The PDK used here is IHP SG13G2 with a modified .lib file: the timing, capacitance and power values were changed, while the .lef, .gds and wire RC files are unchanged. All results below are for the modified .lib, and differ from what the original PDK gives.

[config.mk]
export PLATFORM = ihp-sg13g2
export DESIGN_NAME = sprite_rom_arbiter
export DESIGN_NICKNAME = d
export VERILOG_FILES = /design/src/rtl/sprite_pkg.sv /design/src/rtl/rr_pick.sv /design/src/rtl/sprite_rom_arbiter.sv
export SDC_FILE = /design/constraint.sdc
export NUM_CORES = 1
export LEC_CHECK = 0
export BUFFER_PORTS_ARGS = -buffer_cell sg13g2_buf_2
export CORE_MARGIN = 24
export CORE_UTILIZATION = 25
export CTS_BUF_LIST = sg13g2_buf_4 sg13g2_buf_8
export DETAILED_ROUTE_END_ITERATION = 10
export HOLD_SLACK_MARGIN = 0.15
export LIB_FILES = /design/modified/sg13g2_stdcell_typ_1p20V_25C.lib
export PLACE_DENSITY = 0.48
export SYNTH_ARGS = -nofsm -noshare
export SYNTH_HDL_FRONTEND = slang
export SYNTH_SLANG_ARGS = --single-unit
[constraint.sdc]
create_clock -name clk -period 3.65 [get_ports clk]
set_clock_uncertainty 0.15 [all_clocks]
set_input_delay 0 -clock clk [delete_from_list [all_inputs] [get_ports clk]]
set_output_delay 0 -clock clk [all_outputs]
set_load 0.02 [all_outputs]
[src/rtl/sprite_pkg.sv]
// Shared constants for the sprite-mask ROM: geometry, sprite ids, address packing.
package sprite_pkg;

    localparam int TILE_SIZE = 16;
    localparam int ROW_W     = 4;
    localparam int SID_W     = 5;
    localparam int ADDR_W    = SID_W + ROW_W;

    // Requester tags are carried at the width of the largest supported N_REQ (8).
    localparam int TAG_W     = 3;

    localparam logic [SID_W-1:0] SID_DOT       = 5'd0;
    localparam logic [SID_W-1:0] SID_BIG_DOT   = 5'd1;
    localparam logic [SID_W-1:0] SID_PACMAN_F1 = 5'd2;
    localparam logic [SID_W-1:0] SID_PACMAN_F2 = 5'd3;
    localparam logic [SID_W-1:0] SID_GHOST_F1  = 5'd4;
    localparam logic [SID_W-1:0] SID_GHOST_F2  = 5'd5;
    localparam logic [SID_W-1:0] SID_SCLERA_U  = 5'd6;
    localparam logic [SID_W-1:0] SID_SCLERA_D  = 5'd7;
    localparam logic [SID_W-1:0] SID_SCLERA_L  = 5'd8;
    localparam logic [SID_W-1:0] SID_SCLERA_R  = 5'd9;
    localparam logic [SID_W-1:0] SID_EYE_U     = 5'd10;
    localparam logic [SID_W-1:0] SID_EYE_D     = 5'd11;
    localparam logic [SID_W-1:0] SID_EYE_L     = 5'd12;
    localparam logic [SID_W-1:0] SID_EYE_R     = 5'd13;
    localparam logic [SID_W-1:0] SID_VOID_F1   = 5'd14;
    localparam logic [SID_W-1:0] SID_VOID_F2   = 5'd15;
    localparam logic [SID_W-1:0] SID_VOID_FACE = 5'd16;
    // Ids 17 and 18 are populated in the ROM image but have no symbolic name yet.
    localparam int NUM_SPRITES = 19;

    typedef struct packed {
        logic             valid;
        logic             ok;
        logic [TAG_W-1:0] tag;
    } stage_t;

    function automatic logic [ADDR_W-1:0] rom_addr_of(input logic [SID_W-1:0] sid,
                                                      input logic [ROW_W-1:0] row);
        return {sid, row};
    endfunction

    function automatic logic sid_valid(input logic [SID_W-1:0] sid);
        return int'(sid) < NUM_SPRITES;
    endfunction

endpackage

[src/rtl/rr_pick.sv]
// Rotate-priority picker: first asserted request at or after ptr, wrapping mod N.
module rr_pick #(
    parameter int N     = 4,
    parameter int PTR_W = 2
) (
    input  logic [N-1:0]     req,
    input  logic [PTR_W-1:0] ptr,
    output logic [N-1:0]     grant,
    output logic [PTR_W-1:0] index,
    output logic             any
);

    logic [PTR_W-1:0] sel;

    // Walk the requests starting at ptr; the first hit wins and later hits are ignored.
    always_comb begin
        grant = '0;
        index = '0;
        any   = 1'b0;
        sel   = '0;
        for (int k = 0; k < N; k++) begin
            sel = PTR_W'((int'(ptr) + k) % N);
            if (!any && req[sel]) begin
                any        = 1'b1;
                index      = sel;
                grant[sel] = 1'b1;
            end
        end
    end

endmodule

[src/rtl/sprite_rom_arbiter.sv]
// Round-robin arbiter sharing one synchronous sprite-mask ROM among N_REQ requesters.
// Fixed 3-cycle ack-to-response pipeline; responses carry the requester tag back.
module sprite_rom_arbiter
    import sprite_pkg::*;
#(
    parameter int N_REQ = 4
) (
    input  logic                   clk,
    input  logic                   rst,
    input  logic [N_REQ-1:0]       req,
    input  logic [N_REQ*SID_W-1:0] req_sid,
    input  logic [N_REQ*ROW_W-1:0] req_row,
    output logic [N_REQ-1:0]       ack,
    output logic [N_REQ-1:0]       rsp_valid,
    output logic [TILE_SIZE-1:0]   rsp_data,
    output logic                   rom_en,
    output logic [ADDR_W-1:0]      rom_addr,
    input  logic [TILE_SIZE-1:0]   rom_data
);

    localparam int PTR_W = $clog2(N_REQ);

    logic [PTR_W-1:0] ptr;
    logic [PTR_W-1:0] ptr_nxt;
    logic [N_REQ-1:0] grant;
    logic [PTR_W-1:0] win;
    logic             any;
    logic [SID_W-1:0] win_sid;
    logic [ROW_W-1:0] win_row;
    logic             sid_ok;
    stage_t           s1;
    stage_t           s2;

    rr_pick #(
        .N     (N_REQ),
        .PTR_W (PTR_W)
    ) u_pick (
        .req   (req),
        .ptr   (ptr),
        .grant (grant),
        .index (win),
        .any   (any)
    );

    // Grant is combinational in the request cycle, suppressed while reset is held.
    always_comb begin
        ack = rst ? '0 : grant;
    end

    // Select the winner's operands and work out the pointer that follows it.
    always_comb begin
        win_sid = '0;
        win_row = '0;
        for (int i = 0; i < N_REQ; i++) begin
            if (grant[i]) begin
                win_sid = req_sid[i*SID_W +: SID_W];
                win_row = req_row[i*ROW_W +: ROW_W];
            end
        end
        sid_ok  = sid_valid(win_sid);
        ptr_nxt = (win == PTR_W'(N_REQ - 1)) ? '0 : win + PTR_W'(1);
    end

    // Pointer moves past the winner; idle cycles leave it where it is.
    always_ff @(posedge clk) begin
        if (rst) begin
            ptr <= '0;
        end else if (any) begin
            ptr <= ptr_nxt;
        end
    end

    // S1: issue the ROM read. Out-of-range sprites travel down the pipe without touching the ROM.
    always_ff @(posedge clk) begin
        if (rst) begin
            s1       <= '0;
            rom_en   <= 1'b0;
            rom_addr <= '0;
        end else begin
            s1     <= '{valid: any, ok: sid_ok, tag: TAG_W'(win)};
            rom_en <= any && sid_ok;
            if (any) begin
                rom_addr <= rom_addr_of(win_sid, win_row);
            end
        end
    end

    // S2: ROM data is in flight; carry the tag alongside it.
    always_ff @(posedge clk) begin
        if (rst) begin
            s2 <= '0;
        end else begin
            s2 <= s1;
        end
    end

    // S3: capture the row mask (zero for invalid sprites) and pulse the owner's valid.
    always_ff @(posedge clk) begin
        if (rst) begin
            rsp_valid <= '0;
            rsp_data  <= '0;
        end else begin
            for (int i = 0; i < N_REQ; i++) begin
                rsp_valid[i] <= s2.valid && (s2.tag == TAG_W'(i));
            end
            if (s2.valid) begin
                rsp_data <= s2.ok ? rom_data : '0;
            end
        end
    end

endmodule
[ihp-sg13g2_excerpts/config.mk]
# From ihp-sg13g2/config.mk (excerpt)
# The design's config.mk overrides what is set with ?=.
export DONT_USE_CELLS += \
sg13g2_lgcp_1 \
sg13g2_sighold \
sg13g2_slgcp_1 \
sg13g2_dfrbp_2
export MIN_ROUTING_LAYER    ?= Metal2
export MAX_ROUTING_LAYER    ?= Metal5
[ihp-sg13g2_excerpts/tech.lef]
# From ihp-sg13g2/lef/sg13g2_tech.lef (excerpt)
LAYER Metal1
  TYPE ROUTING ;
  DIRECTION HORIZONTAL ;
  PITCH 0.42 ;
  WIDTH 0.16 ;
END Metal1
LAYER Metal2
  TYPE ROUTING ;
  DIRECTION VERTICAL ;
  PITCH 0.48 ;
  WIDTH 0.20 ;
END Metal2
LAYER Metal3
  TYPE ROUTING ;
  DIRECTION HORIZONTAL ;
  PITCH 0.42 ;
  WIDTH 0.20 ;
END Metal3
LAYER Metal4
  TYPE ROUTING ;
  DIRECTION VERTICAL ;
  PITCH 0.48 ;
  WIDTH 0.20 ;
END Metal4
LAYER Metal5
  TYPE ROUTING ;
  DIRECTION HORIZONTAL ;
  PITCH 0.42 ;
  WIDTH 0.20 ;
END Metal5
# From ihp-sg13g2/lef/sg13g2_stdcell.lef (excerpt)
SITE CoreSite
  CLASS CORE ;
  SIZE 0.48 BY 3.78 ;
END CoreSite
[ihp-sg13g2_excerpts/setRC.tcl]
# From ihp-sg13g2/setRC.tcl (excerpt)
# Resistance in kohm and capacitance in pF, per um of wire. Final timing uses extracted values instead.
set_layer_rc -layer Metal2 -resistance 2.53519E-03 -capacitance 1.69121E-04
set_layer_rc -layer Metal3 -resistance 1.54329E-03 -capacitance 1.82832E-04
set_layer_rc -layer Metal4 -resistance 6.31424E-04 -capacitance 1.66454E-04
set_layer_rc -layer Metal5 -resistance 6.84051E-04 -capacitance 8.57431E-05
set_wire_rc -signal -resistance 2.07259E-03 -capacitance 1.73072E-04
set_wire_rc -clock -resistance 2.48603E-03 -capacitance 1.44812E-04
[ihp-sg13g2_excerpts/modified/cells.lib]
/* modified .lib (not the original values) */
/* Excerpt of the modified library that the flow read. It holds, for a selection of cell families,
   the type with the most instances after synthesis of the first run. Some cells of the worst setup
   path after layout of the first run are included. Some of that path's arcs have their delay table,
   with only the index points near the path's slews and loads. Of an arc's conditions, only those
   that set its delay on the path are kept. Further tables are examples, with their first few index
   points only. Everything else is left out. */
/* /design/modified/sg13g2_stdcell_typ_1p20V_25C.lib (modified) */
library (sg13g2_stdcell_typ_1p20V_25C) {
  delay_model : table_lookup;
  capacitive_load_unit (1,pf);
  leakage_power_unit : "1pW";
  time_unit : "1ns";
  voltage_unit : "1V";
  nom_voltage : 1.2;
  power_lut_template (POWER_7x7ds1) {
    variable_1 : input_transition_time;
    variable_2 : total_output_net_capacitance;
  }
  lu_table_template (TIMING_DELAY_7x7ds1) {
    variable_1 : input_net_transition;
    variable_2 : total_output_net_capacitance;
  }
  power_lut_template (passive_POWER_7x1ds1) {
    variable_1 : input_transition_time;
  }
  cell (sg13g2_a221oi_1) {
    area : 14.5152;
    pin (Y) {
      direction : "output";
      function : "!((A1*A2)+(B1*B2)+C1)";
      timing () {
        related_pin : "A1";
        timing_sense : negative_unate;
        timing_type : combinational;
        when : "(A2 * B1 * !B2 * !C1)";
        cell_rise (TIMING_DELAY_7x7ds1) {
          index_1 ("0.0186, 0.0966, 0.174, 0.3294");
          index_2 ("0.001, 0.0234");
          values ( \
            "0.15271, 0.43951", \
            "0.193246, 0.483054", \
            "0.22138, 0.515877", \
            "0.261774, 0.574791" \
          );
        }
      }
    }
    pin (A1) {
      direction : "input";
      capacitance : 0.00358953;
    }
    pin (A2) {
      direction : "input";
      capacitance : 0.00363299;
    }
    pin (B1) {
      direction : "input";
      capacitance : 0.00353868;
    }
    pin (B2) {
      direction : "input";
      capacitance : 0.00365491;
    }
    pin (C1) {
      direction : "input";
      capacitance : 0.00345564;
    }
  }
  cell (sg13g2_a22oi_1) {
    area : 10.8486;
    cell_leakage_power : 209.686;
    pin (Y) {
      direction : "output";
      function : "!((A1*A2)+(B1*B2))";
      internal_power () {
        related_pin : "B2";
        rise_power (POWER_7x7ds1) {
          index_1 ("0.0186, 0.0966, 0.174");
          index_2 ("0.001, 0.0234");
          values ( \
            "0.00335219, 0.00366873", \
            "0.00300915, 0.00337582", \
            "0.00307704, 0.00335067" \
          );
        }
      }
    }
    pin (A1) {
      direction : "input";
      capacitance : 0.00375537;
    }
    pin (A2) {
      direction : "input";
      capacitance : 0.00374578;
    }
    pin (B1) {
      direction : "input";
      capacitance : 0.00367582;
    }
    pin (B2) {
      direction : "input";
      capacitance : 0.00364862;
    }
  }
  cell (sg13g2_and2_1) {
    area : 9.072;
    cell_leakage_power : 304.118;
    pin (X) {
      direction : "output";
      function : "(A*B)";
      timing () {
        related_pin : "B";
        timing_sense : positive_unate;
        timing_type : combinational;
        cell_fall (TIMING_DELAY_7x7ds1) {
          index_1 ("0.0966, 0.174, 0.3294, 0.6408");
          index_2 ("0.001, 0.0234");
          values ( \
            "0.07984, 0.127114", \
            "0.0991068, 0.147486", \
            "0.126454, 0.177685", \
            "0.163955, 0.220685" \
          );
        }
      }
    }
    pin (A) {
      direction : "input";
      capacitance : 0.00302565;
    }
    pin (B) {
      direction : "input";
      capacitance : 0.00301798;
    }
  }
  cell (sg13g2_buf_1) {
    area : 7.2576;
    cell_leakage_power : 172.095;
    pin (X) {
      direction : "output";
      function : "A";
    }
    pin (A) {
      direction : "input";
      capacitance : 0.0028066;
    }
  }
  cell (sg13g2_dfrbpq_1) {
    area : 48.9888;
    cell_leakage_power : 857.667;
    pin (Q) {
      direction : "output";
      function : "IQ";
      timing () {
        related_pin : "CLK";
        timing_sense : non_unate;
        timing_type : rising_edge;
        cell_rise (TIMING_DELAY_7x7ds1) {
          index_1 ("0.0186, 0.0966");
          index_2 ("0.001, 0.0234, 0.039");
          values ( \
            "0.209458, 0.296885, 0.354928", \
            "0.259803, 0.348001, 0.4062" \
          );
        }
      }
    }
    pin (CLK) {
      direction : "input";
      capacitance : 0.00318513;
      internal_power () {
        rise_power (passive_POWER_7x1ds1) {
          index_1 ("0.0186, 0.0966, 0.174");
          values ( \
            "0.0124829, 0.0120464, 0.0120762" \
          );
        }
      }
    }
    pin (D) {
      direction : "input";
      capacitance : 0.00163256;
    }
    pin (RESET_B) {
      direction : "input";
      capacitance : 0.00584966;
    }
    ff (IQ,IQN) {
      clear : "RESET_B'";
      clocked_on : "CLK";
      next_state : "D";
    }
  }
  cell (sg13g2_dlygate4sd3_1) {
    area : 16.3296;
    pin (X) {
      direction : "output";
      function : "A";
      timing () {
        related_pin : "A";
        timing_sense : positive_unate;
        timing_type : combinational;
        cell_rise (TIMING_DELAY_7x7ds1) {
          index_1 ("0.0186, 0.0966, 0.174");
          index_2 ("0.001, 0.0234, 0.039");
          values ( \
            "0.289843, 0.355282, 0.39295", \
            "0.323962, 0.389433, 0.427033", \
            "0.349166, 0.414568, 0.452332" \
          );
        }
      }
    }
    pin (A) {
      direction : "input";
      capacitance : 0.00186217;
    }
  }
  cell (sg13g2_inv_1) {
    area : 5.4432;
    cell_leakage_power : 116.556;
    pin (Y) {
      direction : "output";
      function : "!(A)";
      timing () {
        related_pin : "A";
        timing_sense : negative_unate;
        timing_type : combinational;
        cell_fall (TIMING_DELAY_7x7ds1) {
          index_1 ("0.0186, 0.0966, 0.174");
          index_2 ("0.001, 0.0234");
          values ( \
            "0.0224687, 0.0815275", \
            "0.0448431, 0.13317", \
            "0.0569597, 0.171641" \
          );
        }
      }
    }
    pin (A) {
      direction : "input";
      capacitance : 0.00283878;
    }
  }
  cell (sg13g2_nand2_1) {
    area : 7.2576;
    cell_leakage_power : 147.867;
    pin (Y) {
      direction : "output";
      function : "!(A*B)";
    }
    pin (A) {
      direction : "input";
      capacitance : 0.00251076;
    }
    pin (B) {
      direction : "input";
      capacitance : 0.00259096;
    }
  }
  cell (sg13g2_nand4_1) {
    area : 10.8864;
    pin (Y) {
      direction : "output";
      function : "!(A*B*C*D)";
      timing () {
        related_pin : "D";
        timing_sense : negative_unate;
        timing_type : combinational;
        cell_fall (TIMING_DELAY_7x7ds1) {
          index_1 ("0.0186, 0.0966");
          index_2 ("0.001, 0.0234");
          values ( \
            "0.0763198, 0.240019", \
            "0.10009, 0.266786" \
          );
        }
      }
    }
    pin (A) {
      direction : "input";
      capacitance : 0.0024978;
    }
    pin (B) {
      direction : "input";
      capacitance : 0.002619;
    }
    pin (C) {
      direction : "input";
      capacitance : 0.00263529;
    }
    pin (D) {
      direction : "input";
      capacitance : 0.00260943;
    }
  }
  cell (sg13g2_nor2_1) {
    area : 7.2576;
    cell_leakage_power : 179.115;
    pin (Y) {
      direction : "output";
      function : "!(A+B)";
      internal_power () {
        related_pin : "B";
        rise_power (POWER_7x7ds1) {
          index_1 ("0.0186, 0.0966");
          index_2 ("0.001, 0.0234");
          values ( \
            "0.00154586, 0.001835", \
            "0.00148813, 0.00165971" \
          );
        }
      }
    }
    pin (A) {
      direction : "input";
      capacitance : 0.00288865;
    }
    pin (B) {
      direction : "input";
      capacitance : 0.00277311;
    }
  }
  cell (sg13g2_nor2_2) {
    area : 10.8864;
    pin (Y) {
      direction : "output";
      function : "!(A+B)";
      timing () {
        related_pin : "B";
        timing_sense : negative_unate;
        timing_type : combinational;
        cell_fall (TIMING_DELAY_7x7ds1) {
          index_1 ("0.3294, 0.6408");
          index_2 ("0.039, 0.0648");
          values ( \
            "0.246994, 0.314141", \
            "0.337073, 0.428548" \
          );
        }
      }
    }
    pin (A) {
      direction : "input";
      capacitance : 0.00551315;
    }
    pin (B) {
      direction : "input";
      capacitance : 0.0053241;
    }
  }
  cell (sg13g2_o21ai_1) {
    area : 9.072;
    cell_leakage_power : 192.493;
    pin (Y) {
      direction : "output";
      function : "!((A1+A2)*B1)";
      timing () {
        related_pin : "A2";
        timing_sense : negative_unate;
        timing_type : combinational;
        cell_rise (TIMING_DELAY_7x7ds1) {
          index_1 ("0.0186, 0.0966");
          index_2 ("0.001, 0.0234, 0.039");
          values ( \
            "0.0514657, 0.1904, 0.284888", \
            "0.0773497, 0.221753, 0.31655" \
          );
        }
      }
    }
    pin (A1) {
      direction : "input";
      capacitance : 0.0028321;
    }
    pin (A2) {
      direction : "input";
      capacitance : 0.0028061;
    }
    pin (B1) {
      direction : "input";
      capacitance : 0.00269609;
    }
  }
  cell (sg13g2_or2_1) {
    area : 9.072;
    cell_leakage_power : 155.108;
    pin (X) {
      direction : "output";
      function : "(A+B)";
      timing () {
        related_pin : "A";
        timing_sense : positive_unate;
        timing_type : combinational;
        cell_rise (TIMING_DELAY_7x7ds1) {
          index_1 ("0.0186, 0.0966");
          index_2 ("0.001, 0.0234, 0.039");
          values ( \
            "0.0653854, 0.141916, 0.192298", \
            "0.108495, 0.185632, 0.236076" \
          );
        }
      }
    }
    pin (A) {
      direction : "input";
      capacitance : 0.00239469;
    }
    pin (B) {
      direction : "input";
      capacitance : 0.00222821;
    }
  }
  cell (sg13g2_tiehi) {
    area : 7.2576;
    cell_leakage_power : 146.907;
    pin (L_HI) {
      direction : "output";
      function : "1";
    }
  }
}
# results with the modified .lib
* The excerpt's cells in the synthesized netlist of the first run
** Instances and area
- dfrbpq_1 :: number 40, area of all instances 1959.6 µm²
- a22oi_1 :: number 25, area of all instances 271.2 µm²
- nor2_1 :: number 21, area of all instances 152.4 µm²
- and2_1 :: number 12, area of all instances 108.9 µm²
- buf_1 :: number 11, area of all instances 79.8 µm²
- a221oi_1 :: number 10, area of all instances 145.2 µm²
- nand2_1 :: number 10, area of all instances 72.6 µm²
- o21ai_1 :: number 9, area of all instances 81.6 µm²
- inv_1 :: number 9, area of all instances 49.0 µm²
- nand4_1 :: number 3, area of all instances 32.7 µm²
- or2_1 :: number 3, area of all instances 27.2 µm²
- nor2_2 :: number 1, area of all instances 10.9 µm²
- tiehi :: number 1, area of all instances 7.3 µm²
- types not in the excerpt (9) :: number 44, area of all instances 431.8 µm²
- total :: number 199, area of all instances 3430.1 µm²

* Slew, load and delay along the final worst setup path of the first run
Extracted parasitics: loads include the wires, and delays are computed at the effective capacitance, not at the whole load.
** Start of the path
- Kind :: register to register
- Launch clock arrival :: 0.1916 ns
** Arcs
- dfrbpq_1 :: timing arc CLK -> Q, edge in and out rise -> rise, wire delay to the input 0.0000 ns, input slew 0.0394 ns, fanout 6, load 0.0244 pF, arc delay 0.3140 ns, arrival at the output 0.5057 ns
- inv_1 :: timing arc A -> Y, edge in and out rise -> fall, wire delay to the input 0.0004 ns, input slew 0.1407 ns, fanout 4, load 0.0173 pF, arc delay 0.1268 ns, arrival at the output 0.6328 ns
- a221oi_1 :: timing arc A1 -> Y, edge in and out fall -> rise, wire delay to the input 0.0001 ns, input slew 0.0980 ns, fanout 4, load 0.0178 pF, arc delay 0.4109 ns, arrival at the output 1.0438 ns
- nor2_2 :: timing arc B -> Y, edge in and out rise -> fall, wire delay to the input 0.0003 ns, input slew 0.3982 ns, fanout 7, load 0.0422 pF, arc delay 0.2752 ns, arrival at the output 1.3192 ns
- and2_1 :: timing arc B -> X, edge in and out fall -> fall, wire delay to the input 0.0010 ns, input slew 0.1942 ns, fanout 2, load 0.0106 pF, arc delay 0.1235 ns, arrival at the output 1.4437 ns
- nor2b_1 :: timing arc A -> Y, edge in and out fall -> rise, wire delay to the input 0.0002 ns, input slew 0.0378 ns, fanout 2, load 0.0090 pF, arc delay 0.1175 ns, arrival at the output 1.5614 ns
- dlygate4sd3_1 :: timing arc A -> X, edge in and out rise -> rise, wire delay to the input 0.0001 ns, input slew 0.1208 ns, fanout 1, load 0.0035 pF, arc delay 0.3391 ns, arrival at the output 1.9005 ns
- nand4_1 :: timing arc D -> Y, edge in and out rise -> fall, wire delay to the input 0.0000 ns, input slew 0.0304 ns, fanout 1, load 0.0049 pF, arc delay 0.1083 ns, arrival at the output 2.0088 ns
- dlygate4sd3_1 :: timing arc A -> X, edge in and out fall -> fall, wire delay to the input 0.0000 ns, input slew 0.1202 ns, fanout 1, load 0.0042 pF, arc delay 0.3563 ns, arrival at the output 2.3652 ns
- o21ai_1 :: timing arc A2 -> Y, edge in and out fall -> rise, wire delay to the input 0.0000 ns, input slew 0.0337 ns, fanout 1, load 0.0028 pF, arc delay 0.0675 ns, arrival at the output 2.4327 ns
- dlygate4sd3_1 :: timing arc A -> X, edge in and out rise -> rise, wire delay to the input 0.0000 ns, input slew 0.0593 ns, fanout 1, load 0.0018 pF, arc delay 0.3099 ns, arrival at the output 2.7426 ns
** At the end point
- Arrival time :: 2.7426 ns
- Required time :: 3.5419 ns
- Path slack :: 0.7993 ns

# results with the modified .lib
==> key figures, run 1 <==
Logic synthesis
  • Netlist cell types: 22
  • Synthesized instance count: 199
  • Flops & latches, synth: 40
  • Synthesized area: 0.003431 mm2
  • Synthesis Warnings: 1
  • Syn Area/Cell: 17.24 um2
  • Register area share after synthesis: 0.5713

Route
  • Remaining DRCs: 0
  • Metal3 WL post-DR: 4.131 mm
  • Routed vias: 2045
  • ANT nets after route: 0
  • Iteration-0 DRC Markers: 134
  • Total routed wire length on the Metal2 layer: 5.100 mm
  • First-pass DRT Iterations: 4
  • Max layer used: Metal4
  • Routed vias/inst: 5.177
  • Metal4 WL: 283 um
  • Wirelength per Cell: 24.09 um
  • Drt total wl: 9.514 mm

Place
  • DP HPWL: 7.446 mm
  • Port Buf Inserts: 91
  • Placed inst area: 0.004545 mm2
  • GP Congestion: 0.5135
  • Placed insts: 332

Pwr
  • Power Density: 191.7 mW/mm2
  • Leak pwr: 1239 nW
  • Max rail drop VDD: 2.215 mV
  • Total power: 1.066 mW

Final layout
  • Final net count: 455
  • Fin area: 0.005558 mm2
  • Syn-to-layout area delta: 61.98%
  • Antenna Cells: 0
  • Share of cells above drive strength 1: 0.2557
  • Commonest non-fill, non-tap cell in the layout: buf_2
  • Most frequent cells in the layout: buf_2, dlygate4sd3_1, dfrbpq_1, tiehi, a22oi_1
  • Fin cells: 395
  • Area occupied by multi-input gates: 0.001312 mm2
  • Storage cell area: 0.001960 mm2
  • Fillers: 829

STA
  • Slew Limit Fails: 0
  • Setup violators final: 0
  • Max-slew headroom: 0.7917
  • RSZ-0062 raised after global routing: no
  • Final Hold Viols: 0
  • Final period utilization: 0.7810
  • Min Hold Slack: 0.2087 ns
  • Max-fanout violation count: 0
  • Setup_tns: 0 ns
  • Fin crit period: 2.851 ns
  • Fmax: 350.8 MHz
  • Slew at the pin with the worst max-slew slack: 0.5223 ns

Global route
  • First-pass GRT wire length: 13.85 mm
  • Largest net degree at the start of global routing: 9
  • Final global-route overflow total: 0
  • Total GRT Usage: 0.04703
  • Vias in the first global route: 2122
  • Initial antenna violation count: 0

Worst setup path
  • Critical path required time: 3.54 ns
  • CP startpoint: ptr[1]
  • R2r startpoint: ptr[1]
  • CP Capture Type: flip-flop
  • CP max-delay cell: a221oi_1
  • CP Class: reg2reg
  • CP Cell Sequence: inv_1 > a221oi_1 > nor2_2 > and2_1 > nor2b_1 > dlygate4sd3_1 > nand4_1 > dlygate4sd3_1 > o21ai_1 > dlygate4sd3_1
  • Most Frequent Cell on Critical Path: dlygate4sd3_1
  • Arr. time, crit path: 2.74 ns
  • Worst setup SP type: flip-flop
  • Crit-path max cell delay: 0.41 ns
  • Worst-path fanout max: 7

Die
  • Initial Util: 0.2583
  • Die area: 0.02727 mm2
  • Die Height: 165.2 um
  • Site Rows: 30
  • Well Taps: 0
  • Die X: 165.2 um
  • Core area: 0.01328 mm2
  • I/O pin count: 92

Clocking
  • Post-CTS Resized: 0
  • Sink Count: 40
  • Postcts setup bufs: 0
  • TritonCTS clock tree: built
  • H-tree levels: 3
  • Clock Latency Late Sink: 0.19 ns
  • TritonCTS buffer count: 9
  • Hold buffers post-CTS: 54
  • Bufs on Longest Clock Path: 2
  • CTS root buffer: buf_4
  • Worst-path clk slew: 0.04 ns

Worst hold path
  • HP Class: reg2reg
  • Worst Min Path Start: s1[4]

Flow run
  • Max_cap viols: 0

Run status
  • Outcome: finished, final reports clean
## stage by stage
stage | worst slack (ns) | utilization
detailed placement | 1.613 | 0.3422
global placement | 1.669 | 0.3422
global route | 0.6512 | 0.4184
CTS | 0.8820 | 0.4184
floorplan | 1.891 | -
finish | 0.7993 | 0.4184
## layer usage
metal   vias up  track usage
Metal4        0            0
Metal3       62      0.07342
Metal2      884       0.1200
Metal5        -            0
Metal1     1099            -
## layout make-up
cell class | count | share of cell area
multi-input cells | 137 | 0.2360
inverters | 9 | 0.008815
clock buffers | 9 | 0.02351
flip-flops and latches | 40 | 0.3526
repair buffers | 160 | 0.3268
tie cells | 40 | 0.05224
## kinds of logic (layout without fill, tap and decap cells)
group                  count (synthesis)  count (layout)  share of synthesized area
AO/OA/AOI/OAI                         63              63                     0.1976
buffers and inverters                 21             178                    0.04443
flip-flops                            40              40                     0.5713
other                                  1              40                   0.002116
AND/OR/NAND/NOR                       74              74                     0.1846
## flip-flops by register name, indices dropped and copies added (netlist names)
register,flops
rom_addr,9
rsp_data,16
rom_en,1
ptr,2
s1,4
rsp_valid,4
s2,4
## synth_stat cells, drive strengths merged
| cell type | instances | area [um2] |
|---|---|---|
| and3 | 2 | 25.40 |
| a21o | 2 | 25.40 |
| nand3b | 1 | 12.70 |
| buf | 12 | 103.4 |
| nand4 | 3 | 32.66 |
| tiehi | 1 | 7.258 |
| a21oi | 17 | 154.2 |
| or2 | 3 | 27.22 |
| nand2 | 10 | 72.58 |
| a22oi | 25 | 271.2 |
| and2 | 12 | 108.9 |
| inv | 9 | 48.99 |
| nand3 | 3 | 27.22 |
| nand2b | 2 | 18.14 |
| nor2 | 22 | 163.3 |
| nor3 | 6 | 54.43 |
| nor2b | 10 | 90.72 |
| o21ai | 9 | 81.65 |
| a221oi | 10 | 145.2 |
| dfrbpq | 40 | 1960 |
## worst max-delay path: cells and delay by family (launching register included)
| family | cells | cell delay, ns |
|---|---|---|
| and+or+nand+nor | 4 | 0.63 |
| AOI/OAI and AO/OA | 2 | 0.48 |
| DFF | 1 | 0.31 |
| buffers and inverters | 4 | 1.14 |
## report_power, final
part,switching [mW],total (mW),internal (mW)
combinational,0.0780,0.163,0.0853
sequential,0.00851,0.714,0.705
clock,0.111,0.188,0.0763
total,0.198,1.07,0.867
## path summary, 6_finish.rpt
kind / to / slack [ns] / cells after the start
worst max-delay path: rom_en / 0.80 / 10
worst min-delay path: s2[4] / 0.21 / 1
worst max register to register: rom_en / 0.80 / 10
worst min register to register: s2[4] / 0.21 / 1
(Power assumes the default switching activity.)
==> run 2: changes to the inputs <==
Clock period 3.65 ns to 2.75 ns, I/O delays scaled along.
# results with the modified .lib
==> key figures, run 2 (synthesis gave the netlist of run 1 again) <==
Place
  • Place WS: 0.6174 ns
  • GP Congestion: 0.5140
  • Placed inst area: 0.004538 mm2
  • Placed insts: 331
  • Port Buf Inserts: 91
  • DP HPWL: 7.433 mm

Global route
  • Initial antenna violation count: 0
  • First-pass GRT wire length: 14.47 mm
  • Total GRT Usage: 0.04892
  • Largest net degree at the start of global routing: 9
  • Vias in the first global route: 2159
  • Final global-route overflow total: 0

STA
  • Setup_tns: 0 ns
  • Setup violators final: 0
  • Slew Limit Fails: 0
  • RSZ-0062 raised after global routing: no
  • Fin crit period: 2.616 ns
  • Max-slew headroom: 0.7089
  • Fin worst setup slack: 0.1344 ns
  • Final period utilization: 0.9511
  • Slew at the pin with the worst max-slew slack: 0.7298 ns
  • Fmax: 382.3 MHz
  • Final Hold Viols: 0
  • Max-fanout violation count: 0

Final layout
  • Syn-to-layout area delta: 61.08%
  • Antenna Cells: 0
  • Largest Register: rsp_data
  • Commonest non-fill, non-tap cell in the layout: buf_2
  • Max FFs per register: 16
  • Fin cells: 393
  • Biggest registers after layout: rsp_data: 16 flops, rom_addr: 9 flops
  • Share of cells above drive strength 1: 0.2595
  • Final net count: 453
  • Fin area: 0.005527 mm2
  • Most frequent cells in the layout: buf_2, dlygate4sd3_1, dfrbpq_1, tiehi, a22oi_1

Worst setup path
  • Critical path required time: 2.64 ns
  • Worst setup SP type: flip-flop
  • R2r startpoint: ptr[1]
  • CP max-delay cell: a221oi_1
  • CP Class: reg2reg
  • Arr. time, crit path: 2.51 ns
  • Worst-path fanout max: 8
  • CP startpoint: ptr[1]
  • Worst Path Buf+Inv: 4
  • Crit path max-delay family: buffers and inverters
  • CP Capture Type: flip-flop
  • CP Cell Sequence: buf_1 > a21o_1 > a221oi_1 > buf_1 > a22oi_1 > dlygate4sd3_1 > nand4_1 > o21ai_1 > dlygate4sd3_1
  • R2R Setup Slk: 0.13 ns
  • Crit-path max cell delay: 0.48 ns

Route
  • Max layer used: Metal4
  • Iteration-0 DRC Markers: 72
  • Metal4 WL: 193 um
  • Remaining DRCs: 0
  • Routed vias/inst: 5.120
  • Total routed wire length on the Metal2 layer: 5.532 mm
  • Drt total wl: 9.755 mm
  • Wirelength per Cell: 24.82 um
  • ANT nets after route: 0
  • Metal3 WL post-DR: 4.029 mm
  • First-pass DRT Iterations: 4
  • Routed vias: 2012

Die
  • I/O pin count: 92
  • Die area: 0.02727 mm2
  • Core area: 0.01328 mm2
  • Site Rows: 30
  • Initial Util: 0.2583
  • Die Height: 165.2 um
  • Die X: 165.2 um
  • Well Taps: 0

Worst hold path
  • HP Class: in2out
  • Worst Min Path Start: req[0]

Clocking
  • TritonCTS clock tree: built
  • Sink Count: 40
  • Post-CTS Resized: 0
  • H-tree levels: 3
  • Worst-path clk slew: 0.04 ns
  • CTS root buffer: buf_4
  • Bufs on Longest Clock Path: 2
  • Clock Latency Late Sink: 0.19 ns
  • TritonCTS buffer count: 9

Pwr
  • Leak pwr: 1236 nW
  • Max rail drop VDD: 3.490 mV
  • Total power: 1.418 mW
  • Power Density: 256.6 mW/mm2

Flow run
  • Max_cap viols: 0

Run status
  • Outcome: finished, final reports clean
-- run 2: changes by cell type in the layout (fill, tap and decap cells not counted), sizes merged --
cell	delta
dlygate4sd3	-2
-- run 2: final timing paths --
kind / endpoint / depth (start not counted)
setup / recovery: rom_en / 9
hold / removal: ack[0] / 4
setup reg to reg: rom_en / 9
hold reg to reg: s2[4] / 1
-- run 2: tightest hold or removal path, stage by stage --
cell and delay [ns]:
buf_2 0.07, inv_1 0.08, nor3_1 0.09, buf_2 0.09
-- run 2: layer usage --
metal,vias to the layer above,GRT usage
Metal5,-,0
Metal4,0,0
Metal3,43,0.07472
Metal2,874,0.1269
Metal1,1095,-
-- run 2: layout make-up --
class | count | area (um2)
fillers | 855 | 7755
flip-flops and latches | 40 | 1960
repair buffers | 158 | 1785
multi-input cells | 137 | 1312
tie cells | 40 | 290.3
clock buffers | 9 | 130.6
inverters | 9 | 48.99
-- run 2: per-stage QoR --
stage	hold WS, ns	util
6_report	0.1805	0.4161
5_1_grt	0.1914	0.4161
4_1_cts	0.1809	0.4154
3_5_place_dp	0.06922	0.3417
3_3_place_gp	0.07000	0.3417
2_1_floorplan	0.01043	-
-- run 2: what timing repair did --
item,CTS,global route
hold buffers,52,0
endpoints found under the setup margin,0,3
hold endpoints to repair,35,0
setup buffers,0,1
-- run 2: power by group --
part	internal [mW]	total, mW	switching (mW)
clock network	0.101	0.252	0.150
registers	0.936	0.946	0.0104
logic	0.114	0.220	0.106
==> run 3: changes to the inputs <==
Settings changed: CAP_MARGIN set to 20, MAX_ROUTING_LAYER set to Metal4, RECOVER_POWER set to 100.
# results with the modified .lib
==> key figures, run 3 (synthesis gave the netlist of run 1 again) <==
Run status
  • Outcome: finished, final reports clean

Route
  • Remaining DRCs: 0
  • Drt total wl: 9.743 mm
  • First-pass DRT Iterations: 4
  • Routed vias: 2007
  • ANT nets after route: 0
  • Routed vias/inst: 5.107
  • Iteration-0 DRC Markers: 112
  • Wirelength per Cell: 24.79 um

Pwr
  • Max rail drop VDD: 3.490 mV
  • Power Density: 258.8 mW/mm2
  • Leak pwr: 1232 nW

Die
  • Core area: 0.01328 mm2
  • Well Taps: 0
  • Die X: 165.2 um
  • Die area: 0.02727 mm2
  • Site Rows: 30
  • Die Height: 165.2 um
  • I/O pin count: 92
  • Initial Util: 0.2583

STA
  • Min Hold Slack: 0.1942 ns
  • Fin crit period: 2.603 ns
  • Fmax: 384.1 MHz
  • Max-slew headroom: 0.7132
  • Max-fanout violation count: 0
  • Slew Limit Fails: 0
  • Final Hold Viols: 0
  • Setup_tns: 0 ns
  • RSZ-0062 raised after global routing: no
  • Setup violators final: 0
  • Slew at the pin with the worst max-slew slack: 0.7192 ns
  • Final period utilization: 0.9466

Worst setup path
  • Worst-path fanout max: 8
  • RR Endpoint: rom_en
  • Worst setup SP type: flip-flop
  • R2r startpoint: ptr[1]
  • CP max-delay cell: a221oi_1
  • Crit-path max cell delay: 0.48 ns
  • CP Cell Sequence: buf_1 > a21o_1 > a221oi_1 > buf_1 > a22oi_1 > dlygate4sd3_1 > nand4_1 > o21ai_1 > dlygate4sd3_1
  • R2R Setup Slk: 0.15 ns
  • CP Capture Type: flip-flop
  • Arr. time, crit path: 2.50 ns
  • Worst Reg-to-Reg Cells: 9
  • Critical path required time: 2.65 ns
  • CP Class: reg2reg

Place
  • GP Congestion: 0.6369
  • DP HPWL: 7.433 mm
  • Placed insts: 331
  • Port Buf Inserts: 91
  • Placed inst area: 0.004538 mm2

Clocking
  • TritonCTS clock tree: built
  • Sink Count: 40
  • CTS root buffer: buf_4
  • TritonCTS buffer count: 9
  • Post-CTS Resized: 0
  • Clock Latency Late Sink: 0.20 ns
  • H-tree levels: 3
  • Bufs on Longest Clock Path: 2
  • Worst-path clk slew: 0.04 ns

Final layout
  • Antenna Cells: 0
  • Fin cells: 393
  • Biggest registers after layout: rsp_data: 16 flops, rom_addr: 9 flops
  • Commonest non-fill, non-tap cell in the layout: buf_2
  • Largest Register: rsp_data
  • Syn-to-layout area delta: 59.17%
  • Share of cells above drive strength 1: 0.1679
  • Final net count: 453
  • Max FFs per register: 16
  • Most frequent cells in the layout: buf_2, dlygate4sd3_1, buf_1, dfrbpq_1, tiehi
  • Fin area: 0.005461 mm2

Global route
  • First-pass GRT wire length: 14.55 mm
  • Total GRT Usage: 0.06812
  • Largest net degree at the start of global routing: 9
  • Initial antenna violation count: 0
  • Vias in the first global route: 2165
  • Final global-route overflow total: 0

Worst hold path
  • Worst Min Path Start: req[0]
  • WHS Endpoint: ack[0]
  • Hold depth: 4
  • HP Class: in2out

Flow run
  • Max_cap viols: 0
[run 3: cell count changes in the layout (fill, tap and decap cells not counted)]
cell   change
buf_1     +36
buf_2     -36
[run 3: cell type report]
type                       instances  area, um2
clock buffer                       9      130.6
fill                             877       7820
inverter                           9      48.99
multi-input combinational        137       1312
sequential                        40       1960
tie                               40      290.3
timing repair buffer             158       1720
[run 3: worst max-delay path, delay by kind of cell (launching register included)]
| family | cells | cell delay, ns |
|---|---|---|
| compound gates | 4 | 0.91 |
| buf+inv | 4 | 1.09 |
| flops | 1 | 0.27 |
| simple gates | 1 | 0.04 |
[run 3: metal layers]
layer / global-route usage / vias to the layer above / routed length (um)
Metal3: 0.07459 / 40 / 4021
Metal1: - / 1095 / -
Metal2: 0.1279 / 872 / 5557
Metal4: 0 / 0 / 165
Metal5: - / - / 0
[run 3: how the worst max path moves through the flow]
stage                     startpoint  endpoint  depth (start not counted)
after floorplan               ptr[1]     s1[3]                          7
after global placement        ptr[1]     s1[3]                          7
after detailed placement      ptr[1]    rom_en                          8
after CTS                     ptr[1]    rom_en                          9
after global routing          ptr[1]    rom_en                          9
final                         ptr[1]    rom_en                          9
[run 3: what timing repair did]
item | CTS | global route
setup buffers | 0 | 1
setup endpoints to repair | 0 | 3
hold endpoints to repair | 35 | 0
hold buffers | 52 | 0
[run 3: stage by stage]
step           total power, mW  worst slack, ns    util
3_3_place_gp             1.115           0.6655  0.3417
5_1_grt                  1.473          0.04219  0.4112
2_1_floorplan            1.047           0.9914       -
4_1_cts                  1.428          0.02297  0.4154
3_5_place_dp             1.114           0.6174  0.3417
6_report                 1.413           0.1468  0.4112
[run 3: report_power, final]
group,total (mW),internal [mW],switching [mW]
clock network,0.253,0.101,0.150
registers,0.946,0.936,0.0102
logic,0.215,0.109,0.105
total,1.41,1.15,0.266
